==> src/rtl/program_loader.sv <==
// Byte-stream loader that writes instruction memory, data memory and register file words.
// Define LOADER_CHECKSUM_EN to require a trailing XOR checksum byte per frame.
module program_loader #(
    parameter int WORD_WIDTH = 32,
    parameter int ADDR_WIDTH = 8
) (
    input  logic                  clock,
    input  logic                  reset,
    input  logic [7:0]            in_data,
    input  logic                  in_valid,
    output logic                  in_ready,
    output logic                  wr_en,
    output logic [1:0]            wr_target,
    output logic [ADDR_WIDTH-1:0] wr_addr,
    output logic [WORD_WIDTH-1:0] wr_data,
    output logic                  core_hold,
    output logic                  done,
    output logic                  error
);

    localparam int         BYTES  = WORD_WIDTH / 8;
    localparam logic [7:0] HEADER = 8'hA5;
    localparam logic [7:0] LAST_BYTE = 8'(BYTES - 1);

    typedef enum logic [2:0] {
        S_IDLE, S_TARGET, S_ADDR, S_COUNT, S_DATA, S_CHECK, S_DONE
    } state_t;

    state_t                  state;
    logic [1:0]              tgt;
    logic [ADDR_WIDTH-1:0]   addr_cnt;
    logic [8:0]              remaining;
    logic [7:0]              byte_cnt;
    logic [WORD_WIDTH-1:0]   word_sr;
    logic                    accept;
`ifdef LOADER_CHECKSUM_EN
    logic [7:0]              csum;
`endif

    assign accept = in_valid && in_ready;

    // Little-endian assembly: each new byte enters at the top and earlier bytes move down.
    function automatic logic [WORD_WIDTH-1:0] shift_in(input logic [WORD_WIDTH-1:0] sr,
                                                       input logic [7:0] b);
        logic [WORD_WIDTH+7:0] tmp;
        tmp = {b, sr};
        return tmp[WORD_WIDTH+7:8];
    endfunction

    always_ff @(posedge clock or negedge reset) begin
        if (!reset) begin
            state     <= S_IDLE;
            in_ready  <= 1'b0;
            wr_en     <= 1'b0;
            wr_target <= '0;
            wr_addr   <= '0;
            wr_data   <= '0;
            core_hold <= 1'b0;
            done      <= 1'b0;
            error     <= 1'b0;
            tgt       <= '0;
            addr_cnt  <= '0;
            remaining <= '0;
            byte_cnt  <= '0;
            word_sr   <= '0;
`ifdef LOADER_CHECKSUM_EN
            csum      <= '0;
`endif
        end else begin
            wr_en    <= 1'b0;
            done     <= 1'b0;
            error    <= 1'b0;
            in_ready <= 1'b1;
            case (state)
                S_IDLE: begin
                    // core_hold may still be high here for the error-pulse cycle; it drops next.
                    if (accept && in_data == HEADER) begin
                        state     <= S_TARGET;
                        core_hold <= 1'b1;
`ifdef LOADER_CHECKSUM_EN
                        csum      <= '0;
`endif
                    end else begin
                        core_hold <= 1'b0;
                    end
                end
                S_TARGET: if (accept) begin
                    if (in_data >= 8'd3) begin
                        error <= 1'b1;
                        state <= S_IDLE;
                    end else begin
                        tgt   <= in_data[1:0];
                        state <= S_ADDR;
`ifdef LOADER_CHECKSUM_EN
                        csum  <= csum ^ in_data;
`endif
                    end
                end
                S_ADDR: if (accept) begin
                    addr_cnt <= in_data[ADDR_WIDTH-1:0];
                    state    <= S_COUNT;
`ifdef LOADER_CHECKSUM_EN
                    csum     <= csum ^ in_data;
`endif
                end
                S_COUNT: if (accept) begin
                    remaining <= (in_data == 8'd0) ? 9'd256 : {1'b0, in_data};
                    byte_cnt  <= '0;
                    state     <= S_DATA;
`ifdef LOADER_CHECKSUM_EN
                    csum      <= csum ^ in_data;
`endif
                end
                S_DATA: if (accept) begin
`ifdef LOADER_CHECKSUM_EN
                    csum <= csum ^ in_data;
`endif
                    word_sr <= shift_in(word_sr, in_data);
                    if (byte_cnt == LAST_BYTE) begin
                        byte_cnt  <= '0;
                        wr_en     <= 1'b1;
                        wr_data   <= shift_in(word_sr, in_data);
                        wr_addr   <= addr_cnt;
                        wr_target <= tgt;
                        addr_cnt  <= addr_cnt + 1'b1;
                        remaining <= remaining - 9'd1;
                        if (remaining == 9'd1) begin
`ifdef LOADER_CHECKSUM_EN
                            state    <= S_CHECK;
`else
                            state    <= S_DONE;
                            done     <= 1'b1;
                            in_ready <= 1'b0;
`endif
                        end
                    end else begin
                        byte_cnt <= byte_cnt + 8'd1;
                    end
                end
                S_CHECK: begin
`ifdef LOADER_CHECKSUM_EN
                    if (accept) begin
                        if (in_data == csum) begin
                            state    <= S_DONE;
                            done     <= 1'b1;
                            in_ready <= 1'b0;
                        end else begin
                            error <= 1'b1;
                            state <= S_IDLE;
                        end
                    end
`else
                    state <= S_IDLE;
`endif
                end
                S_DONE: begin
                    state     <= S_IDLE;
                    core_hold <= 1'b0;
                end
                default: state <= S_IDLE;
            endcase
        end
    end

endmodule

==> config.mk <==
export PLATFORM = ihp-sg13g2
export DESIGN_NAME = program_loader
export DESIGN_NICKNAME = d
export VERILOG_FILES = /design/src/rtl/program_loader.sv
export SDC_FILE = /design/constraint.sdc
export NUM_CORES = 1
export LEC_CHECK = 0
export BUFFER_PORTS_ARGS = -buffer_cell sg13g2_buf_2
export CAP_MARGIN = 20
export CORE_UTILIZATION = 59
export CTS_BUF_LIST = sg13g2_buf_4
export DETAILED_ROUTE_END_ITERATION = 7
export PLACE_DENSITY = 0.9
export SYNTH_ARGS = -nofsm -noshare
export SYNTH_HDL_FRONTEND = slang
export SYNTH_SLANG_ARGS = --single-unit
export TNS_END_PERCENT = 30
==> constraint.sdc <==
create_clock -name clock -period 1.6 [get_ports clock]
set_clock_uncertainty 0.15 [all_clocks]
set_input_delay 0 -clock clock [delete_from_list [all_inputs] [get_ports clock]]
set_output_delay 0 -clock clock [all_outputs]
set_load 0.02 [all_outputs]
==> results.py, run 1 <==
metrics = {
    "drt": {
        "drtIter0Drc": 225,
        "via_per_inst": 6.504,
        "vias": 3291,
        "first_pass_iters": 4,
        "ant_nets": 0,
        "drt-total-wl_mm": 13.67,
        "drc": 0,
        "wire_per_inst_um": 27.01,
        "wl_metal4_um": 653,
        "wl_metal3_mm": 5.926,
        "top_layer_used": "Metal5",
        "wl_metal2_mm": 7.075,
    },
    "clock_tree": {
        "clkTransAtPathRegs_ns": 0.05,
        "htree_levels": 4,
        "clock_sink_count": 101,
        "clk_latency_ns": 0.29,
        "cts-root-buf": "buf_4",
        "cts_buffers": 17,
        "clockBufferDepth": 2,
        "cts_tree": "done",
        "cts_setup_buffers": 0,
    },
    "sta": {
        "layout_min_cycle_time_ns": 1.512,
        "max_slew_margin": 0.8572,
        "drv_fanout": 1,
        "tightest_slew_ns": 0.3581,
        "whs_ns": 0.1568,
        "drv_slew": 0,
        "rsz0062_at_grt": "no",
        "setup_viol": 0,
        "fin_setup_tns_ns": 0,
        "period_share": 0.9448,
        "finalHoldViolations": 0,
        "timing.fmax_mhz": 661.5,
    },
    "pwr": {
        "vdd_ir_drop_max_mv": 8.951,
        "p_per_area_nw_per_um2": 732.6,
        "power_frac_comb": 0.194,
        "switching_share": 0.2190,
        "intPower_mw": 5.342,
        "p_leak_nw": 316.8,
        "power_frac_clock": 0.137,
        "p_sw_mw": 1.498,
        "pwr-share-seq": 0.670,
    },
    "yosys": {
        "synth.distinct_cells": 31,
        "synth_warnings": 1,
        "ys_ff_latch": 101,
        "synth_nets": 395,
        "yosysTopAreaCell": "dfrbpq_1",
        "mappedNetlistArea_um2": 8237,
        "synth_cells": 384,
        "ys_seq_area_frac": 0.6007,
        "synth_area_per_cell_um2": 21.45,
        "synth_top_area_frac": 0.6007,
        "ys_top_cells_by_area": "dfrbpq_1 60%, mux2_1 15%, o21ai_1 3.9%",
    },
    "setup_path": {
        "critPathTopFamily": "simple AND/OR/NAND/NOR gates",
        "path_common_cell": "or4_1",
        "startpoint_type": "flop",
        "cp_data_arrival_time_ns": 1.54,
        "max_stage_delay_ns": 0.26,
        "worstPathRequired_ns": 1.62,
        "cp_slowest_cell": "or4_1",
        "crit_chain": "or4_1, or4_1, nor2_2, buf_2, buf_8, mux2_1",
        "critPathBufInv": 2,
        "crit_path_end_kind": "flop",
        "worstSetupPathType": "reg -> reg",
        "cp_max_fo": 8,
    },
    "final_layout": {
        "nFillCells": 566,
        "area_growth_pct": 13.35,
        "antenna_cells": 0,
        "final_core_util": 0.7001,
        "fin_nets": 508,
        "drive_above_1_share": 0.1818,
    },
    "grt": {
        "grt_start_max_net_pins": 17,
        "antenna_found_initial": 0,
        "grt_pass1_wl_mm": 22.33,
        "grt.total_usage": 0.08188,
        "grt_pass1_vias": 3371,
        "overflow": 0,
    },
    "die": {
        "die_area_um2": 23460,
        "num_tap_cells": 0,
        "ios": 58,
        "rows": 30,
        "start_util": 0.6177,
        "fp.dieH_um": 153.2,
        "coreArea_um2": 13340,
        "die_w_um": 153.2,
    },
    "placed_design": {
        "port_buffers": 57,
        "gp_congestion": 0.4798,
        "hpwl_mm": 10.57,
    },
    "worst_hold_path": {
        "hold_class": "reg -> reg",
    },
    "run_status": {
        "outcome": "finished with violations",
        "violations": "fanout limit",
    },
    "flow_run": {
        "drv_cap": 0,
    },
}
-- timing repair --
action,4_1_cts,5_1_grt
hold endpoints to repair,53,0
hold buffers,10,0
setup endpoints to repair,0,33
resized for setup,0,4
-- worst reg2reg max path, stage delays in order (launching register included) --
cell	delay, ns
dfrbpq_1	0.22
or4_1	0.20
or4_1	0.26
nor2_2	0.11
buf_2	0.18
buf_8	0.12
mux2_1	0.16
-- power groups by stage --
| stage | logic, mW | clock network [mW] | registers, mW |
|---|---|---|---|
| 6_report | 1.33 | 0.934 | 4.58 |
| 3_3_place_gp | 1.28 | 0 | 4.60 |
| 2_1_floorplan | 0.572 | 0 | 4.79 |
| 5_1_grt | 1.43 | 1.05 | 4.65 |
| 4_1_cts | 1.35 | 0.957 | 4.58 |
| 3_5_place_dp | 1.33 | 0 | 4.63 |
-- cell families (layout without fill, tap and decap cells) --
logic type / Yosys count / in the layout / share of synthesized area
flops: 101 / 101 / 0.6007
compound gates: 69 / 69 / 0.08342
simple gates: 111 / 111 / 0.1201
buf+inv: 35 / 157 / 0.04648
mux: 67 / 67 / 0.1476
xor+xnor: 1 / 1 / 0.001762
-- routing by layer --
| metal | vias up | GRT usage |
|---|---|---|
| Metal1 | 1674 | - |
| Metal3 | 121 | 0.1235 |
| Metal2 | 1494 | 0.2144 |
| Metal5 | - | 0 |
| Metal4 | 2 | 0.0007796 |
-- cell usage in the layout (no fill, tap or decap), types with 2 or more instances in the layout --
| cell type | count |
|---|---|
| a21o_1 | 4 |
| inv_1 | 26 |
| buf_2 | 63 |
| mux2_1 | 67 |
| o21ai_1 | 35 |
| buf_4 | 18 |
| and2_1 | 5 |
| nand4_1 | 4 |
| nor4_1 | 2 |
| a22oi_1 | 14 |
| nand2b_1 | 11 |
| nor2b_1 | 3 |
| nor3_1 | 7 |
| or4_1 | 3 |
| dlygate4sd3_1 | 10 |
| and4_1 | 2 |
| nand2_1 | 20 |
| dfrbpq_1 | 101 |
| a21oi_2 | 4 |
| nor2_1 | 23 |
| buf_8 | 3 |
| nand3b_1 | 2 |
| buf_1 | 37 |
| or2_1 | 4 |
| a21oi_1 | 12 |
| nand3_1 | 20 |
-- flip-flops by register name, summed over array words and instances, names as in the netlist, 2 cells and up --
register   cells
wr_data       32
word_sr       24
remaining      9
addr_cnt       8
byte_cnt       8
wr_addr        8
state          3
tgt            2
wr_target      2
-- synthesized netlist by cell type --
cell / number
buf_4: 1
dfrbpq_1: 101
and2_1: 5
nand4_1: 4
a21o_1: 4
or4_1: 3
nand3_1: 20
and4_1: 2
or2_2: 1
mux2_1: 67
nor2b_1: 3
buf_8: 6
or3_1: 1
and4_2: 1
xnor2_1: 1
nand3b_1: 2
buf_1: 5
nand2b_1: 12
or2_1: 4
o21ai_1: 35
nor2_2: 1
nor2_1: 23
nand2_1: 20
a21oi_2: 4
a22oi_1: 14
a21oi_1: 12
nor3_1: 7
buf_2: 7
nor4_1: 2
inv_1: 15
buf_16: 1
-- layout make-up --
type	instances	area, um^2	area share
clock buffers	17	246.8	0.02643
clock inverters	11	59.88	0.006413
inverters	15	81.65	0.008745
multi-input cells	248	2912	0.3119
flip-flops and latches	101	4948	0.5299
repair buffers	114	1089	0.1166
-- path summary, 6_finish.rpt --
kind,slack [ns],start,endpoint,cells past startpoint
worst max-delay path,0.09,byte_cnt[5],wr_data[17],6
worst min-delay path,0.16,tgt[0],tgt[0],2
worst max register to register,0.09,byte_cnt[5],wr_data[17],6
worst min register to register,0.16,tgt[0],tgt[0],2
max in group asynchronous,0.64,reset,wr_data[13],5
min in group asynchronous,0.27,reset,wr_addr[4],3
-- metrics by stage --
step	instances	total power [mW]	setup slack (ns)	instance area (um^2)
2_1_floorplan	384	5.362	0.2876	8237
6_report	506	6.840	0.08836	9337
3_3_place_gp	468	5.879	0.1308	8852
3_5_place_dp	468	5.958	0.06429	8852
5_1_grt	506	7.124	0.0008261	9337
4_1_cts	506	6.888	0.03885	9322
(Power assumes the default switching activity.)
==> run 2, diff against run 1 <==
--- a/config.mk
+++ b/config.mk
@@ -7,6 +7,7 @@
 export LEC_CHECK = 0
 export BUFFER_PORTS_ARGS = -buffer_cell sg13g2_buf_2
 export CAP_MARGIN = 20
+export CORE_MARGIN = 25
 export CORE_UTILIZATION = 59
 export CTS_BUF_LIST = sg13g2_buf_4
 export DETAILED_ROUTE_END_ITERATION = 7
==> results.py, run 2 (synthesized netlist as in run 1, its figures left out) <==
metrics = {
    "pwr": {
        "p_per_area_nw_per_um2": 733.8,
        "p_leak_nw": 315.5,
        "vdd_ir_drop_max_mv": 11.42,
    },
    "clock_tree": {
        "cts_tree": "done",
        "clk_latency_ns": 0.30,
        "cts-root-buf": "buf_4",
        "htree_levels": 4,
        "clockBufferDepth": 2,
        "clock_sink_count": 101,
        "cts_buffers": 17,
        "clkTransAtPathRegs_ns": 0.06,
    },
    "die": {
        "rows": 30,
        "start_util": 0.6177,
        "die_w_um": 168.2,
        "die_area_um2": 28280,
        "fp.dieH_um": 168.2,
        "num_tap_cells": 0,
        "ios": 58,
        "coreArea_um2": 13340,
    },
    "final_layout": {
        "multi_input_area_um2": 2912,
        "final_core_util": 0.7019,
        "layout_common_cells": "101 x dfrbpq_1, 67 x mux2_1, 64 x buf_2",
        "fin_nets": 511,
        "drive_above_1_share": 0.1827,
        "antenna_cells": 0,
        "layout_commonest_cell": "dfrbpq_1",
        "regMostFlops": "wr_data",
        "nFillCells": 561,
        "layout.cells.non_filler": 509,
        "largest_reg_flops": 32,
        "top_regs": "wr_data: 32 flops, word_sr: 24 flops, remaining: 9 flops",
        "area_growth_pct": 13.63,
        "seqCellArea_um2": 4948,
    },
    "drt": {
        "wl_metal4_um": 816,
        "wl_metal3_mm": 6.194,
        "wire_per_inst_um": 28.13,
        "via_per_inst": 6.619,
        "ant_nets": 0,
        "vias": 3369,
        "top_layer_used": "Metal4",
        "drt-total-wl_mm": 14.32,
        "first_pass_iters": 4,
        "drtIter0Drc": 248,
        "wl_metal2_mm": 7.306,
        "drc": 0,
    },
    "sta": {
        "max_slew_margin": 0.8761,
        "timing.fmax_mhz": 656.6,
        "layout_min_cycle_time_ns": 1.523,
        "drv_slew": 0,
        "period_share": 0.9519,
        "finalHoldViolations": 0,
        "setup_viol": 0,
        "fin_setup_tns_ns": 0,
        "tightest_slew_ns": 0.3106,
        "drv_fanout": 1,
    },
    "setup_path": {
        "crit_path_end_kind": "flop",
        "worstPathRequired_ns": 1.61,
        "startpoint_type": "flop",
        "cp_data_arrival_time_ns": 1.53,
        "worstSetupPathType": "reg -> reg",
        "cp_max_fo": 7,
    },
    "placed_design": {
        "hpwl_mm": 10.98,
        "dp.cells": 469,
        "gp_congestion": 0.5260,
        "port_buffers": 57,
    },
    "worst_hold_path": {
        "hold_class": "in -> async",
    },
    "grt": {
        "grt_start_max_net_pins": 17,
        "grt_pass1_vias": 3376,
        "overflow": 0,
        "grt_pass1_wl_mm": 22.56,
        "antenna_found_initial": 0,
        "grt.total_usage": 0.06891,
    },
    "run_status": {
        "outcome": "finished with violations",
        "violations": "fanout limit",
    },
    "flow_run": {
        "drv_cap": 0,
    },
}
## run 2: cell count changes in the layout (fill, tap and decap cells not counted), sizes merged
cell,before,now
buf,121,124
## run 2: final timing paths
path,startpoint,endpoint,slack (ns),cells after the start
max,byte_cnt[5],addr_cnt[4],0.08,6
min,reset,addr_cnt[6],0.14,2
max reg2reg,byte_cnt[5],addr_cnt[4],0.08,6
min reg2reg,addr_cnt[7],addr_cnt[7],0.16,2
max in group asynchronous,reset,wr_data[9],0.61,4
min in group clock,addr_cnt[7],addr_cnt[7],0.16,2
## run 2: power breakdown
part           switching [mW]  total, mW  internal (mW)
Clock                   0.533      0.943          0.409
Combinational           0.681       1.34          0.660
Sequential              0.313       4.59           4.27
## run 2: repair_timing
item | CTS | global route
hold buffers | 10 | 0
setup endpoints to repair | 0 | 12
hold endpoints to repair | 61 | 0
resized for setup | 0 | 1
setup buffers | 0 | 2
## run 2: stage by stage
| step | power, mW | hold WS, ns | worst slack (ns) | area, um^2 |
|---|---|---|---|---|
| finish | 6.869 | 0.1392 | 0.07699 | 9360 |
| global route | 7.150 | 0.1148 | -0.002471 | 9360 |
| CTS | 6.915 | 0.1280 | 0.05465 | 9341 |
| detailed placement | 5.977 | 0.08106 | 0.06782 | 8871 |
| global placement | 5.896 | 0.06739 | 0.1448 | 8871 |
| floorplan | 5.362 | -0.05299 | 0.2876 | 8237 |
## run 2: final cells by class
cell class	count	area share
inverter	15	0.008723
clock buffer	17	0.02636
timing repair buffer	117	0.1188
clock inverter	11	0.006397
sequential	101	0.5286
multi-input combinational	248	0.3111
## run 2: per-layer routing
metal,global-route usage,vias to the layer above
Metal1,-,1677
Metal3,0.1049,164
Metal2,0.1762,1528
Metal5,0,-
Metal4,0.002843,0
## run 2: worst max-delay path, cell delays in order (launching register included)
cell and delay, ns:
dfrbpq_1 0.23, or4_1 0.20, or4_1 0.22, o21ai_1 0.23, buf_2 0.18, o21ai_1 0.07
a22oi_1 0.11
==> run 3, diff against run 2 <==
--- a/config.mk
+++ b/config.mk
@@ -8,10 +8,10 @@
 export BUFFER_PORTS_ARGS = -buffer_cell sg13g2_buf_2
 export CAP_MARGIN = 20
 export CORE_MARGIN = 25
-export CORE_UTILIZATION = 59
+export CORE_UTILIZATION = 30
 export CTS_BUF_LIST = sg13g2_buf_4
 export DETAILED_ROUTE_END_ITERATION = 7
-export PLACE_DENSITY = 0.9
+export PLACE_DENSITY = 0.53
 export SYNTH_ARGS = -nofsm -noshare
 export SYNTH_HDL_FRONTEND = slang
 export SYNTH_SLANG_ARGS = --single-unit
==> constraint.sdc (replaced) <==
create_clock -name clock -period 1.9 [get_ports clock]
set_clock_uncertainty 0.15 [all_clocks]
set_input_delay 0 -clock clock [delete_from_list [all_inputs] [get_ports clock]]
set_output_delay 0 -clock clock [all_outputs]
set_load 0.02 [all_outputs]
==> results.py, run 3 (synthesized netlist as in run 1, its figures left out) <==
metrics = {
    "clock_tree": {
        "clock_sink_count": 101,
        "cts_tree": "done",
        "clk_latency_ns": 0.30,
        "htree_levels": 4,
        "clockBufferDepth": 2,
        "cts_buffers": 17,
        "clkTransAtPathRegs_ns": 0.06,
        "cts-root-buf": "buf_4",
    },
    "pwr": {
        "p_leak_nw": 1145,
        "vdd_ir_drop_max_mv": 4.848,
        "power_frac_comb": 0.193,
        "pwr-share-seq": 0.667,
        "switching_share": 0.2178,
        "power_frac_clock": 0.140,
        "p_sw_mw": 1.253,
        "intPower_mw": 4.499,
        "p_per_area_nw_per_um2": 616.8,
    },
    "final_layout": {
        "layout_common_cells": "101 x dfrbpq_1, 67 x mux2_1, 61 x buf_2",
        "layout.cells.non_filler": 505,
        "top_regs": "wr_data: 32 flops, word_sr: 24 flops, remaining: 9 flops",
        "drive_above_1_share": 0.1782,
        "final_core_util": 0.3476,
        "regMostFlops": "wr_data",
        "area_growth_pct": 13.24,
        "antenna_cells": 0,
        "layout_commonest_cell": "dfrbpq_1",
        "fin_nets": 507,
        "largest_reg_flops": 32,
    },
    "drt": {
        "wl_metal3_mm": 6.969,
        "wl_metal4_um": 125,
        "ant_nets": 0,
        "first_pass_iters": 4,
        "drc": 0,
        "drtIter0Drc": 134,
        "drt-total-wl_mm": 14.82,
        "wire_per_inst_um": 29.34,
        "via_per_inst": 6.246,
        "vias": 3154,
        "top_layer_used": "Metal4",
        "wl_metal2_mm": 7.723,
    },
    "sta": {
        "finalHoldViolations": 0,
        "tightest_slew_ns": 0.3768,
        "drv_fanout": 1,
        "drv_slew": 0,
        "max_slew_margin": 0.8497,
        "setup_viol": 0,
        "fin_ws_ns": 0.3148,
        "rsz0062_at_grt": "no",
        "fin_setup_tns_ns": 0,
        "period_share": 0.8343,
        "timing.fmax_mhz": 630.8,
        "layout_min_cycle_time_ns": 1.585,
    },
    "setup_path": {
        "worstSetupPathType": "reg -> reg",
        "startpoint_type": "flop",
        "worstPathRequired_ns": 1.93,
        "cp_data_arrival_time_ns": 1.61,
        "crit_path_end_kind": "flop",
        "cp_max_fo": 8,
    },
    "placed_design": {
        "place_worst_setup_slack_ns": 0.3466,
        "gp_congestion": 0.4823,
        "dp.cells": 467,
        "hpwl_mm": 11.33,
        "port_buffers": 57,
    },
    "die": {
        "rows": 43,
        "num_tap_cells": 0,
        "die_w_um": 215.7,
        "fp.dieH_um": 215.7,
        "coreArea_um2": 26840,
        "start_util": 0.3069,
        "die_area_um2": 46530,
        "ios": 58,
    },
    "grt": {
        "grt_pass1_wl_mm": 22.39,
        "antenna_found_initial": 0,
        "grt.total_usage": 0.04318,
        "overflow": 0,
        "grt_pass1_vias": 3372,
        "grt_start_max_net_pins": 17,
    },
    "run_status": {
        "violations": "fanout limit",
        "outcome": "finished with violations",
    },
    "flow_run": {
        "drv_cap": 0,
    },
    "worst_hold_path": {
        "hold_class": "reg -> reg",
    },
}
==> run 3: layout make-up <==
cell class / count / area [um^2]
clock inverters: 11 / 59.88
repair buffers: 113 / 1085
inverters: 15 / 81.65
fillers: 1702 / 17510
flip-flops and latches: 101 / 4948
clock buffers: 17 / 246.8
multi-input cells: 248 / 2907
==> run 3: final timing paths <==
| kind | from | to | slack (ns) | cells after the start |
|---|---|---|---|---|
| min | addr_cnt[3] | addr_cnt[3] | 0.15 | 2 |
| min reg2reg | addr_cnt[3] | addr_cnt[3] | 0.15 | 2 |
| max | state[0] | wr_data[18] | 0.31 | 6 |
| min in group asynchronous | reset | word_sr[17] | 0.16 | 2 |
| max in group asynchronous | reset | wr_addr[7] | 0.85 | 5 |
| max reg2reg | state[0] | wr_data[18] | 0.31 | 6 |
==> run 3: critical path, cell delays in order (launching register included) <==
cell and delay, ns:
dfrbpq_1 0.25, nand3b_1 0.23, or2_2 0.22, nor2_2 0.16, buf_8 0.14, buf_2 0.13
mux2_1 0.17
==> run 3: through the flow <==
stage	hold slack [ns]	total power, mW	area (um^2)
final	0.1510	5.753	9328
after global routing	0.1263	6.014	9328
after CTS	0.1403	5.830	9328
after detailed placement	0.08853	5.012	8858
after global placement	0.09019	5.005	8858
after floorplan	-0.05299	4.515	8237
==> run 3: power by group through the flow <==
stage	clock (mW)	sequential (mW)	combinational, mW
5_1_grt	0.911	3.90	1.21
6_report	0.805	3.84	1.11
3_3_place_gp	0	3.88	1.12
2_1_floorplan	0	4.03	0.481
4_1_cts	0.837	3.85	1.14
3_5_place_dp	0	3.89	1.12
==> run 3: layer usage <==
layer,GRT usage,up-vias
Metal1,-,1675
Metal2,0.1017,1455
Metal3,0.07374,24
Metal4,0.00009604,0
Metal5,0,-
==> run 3: repair_timing <==
item / in CTS / in global routing
gates resized for setup: 0 / 0
setup buffers: 0 / 0
hold buffers: 10 / 0
hold endpoints to repair: 60 / 0
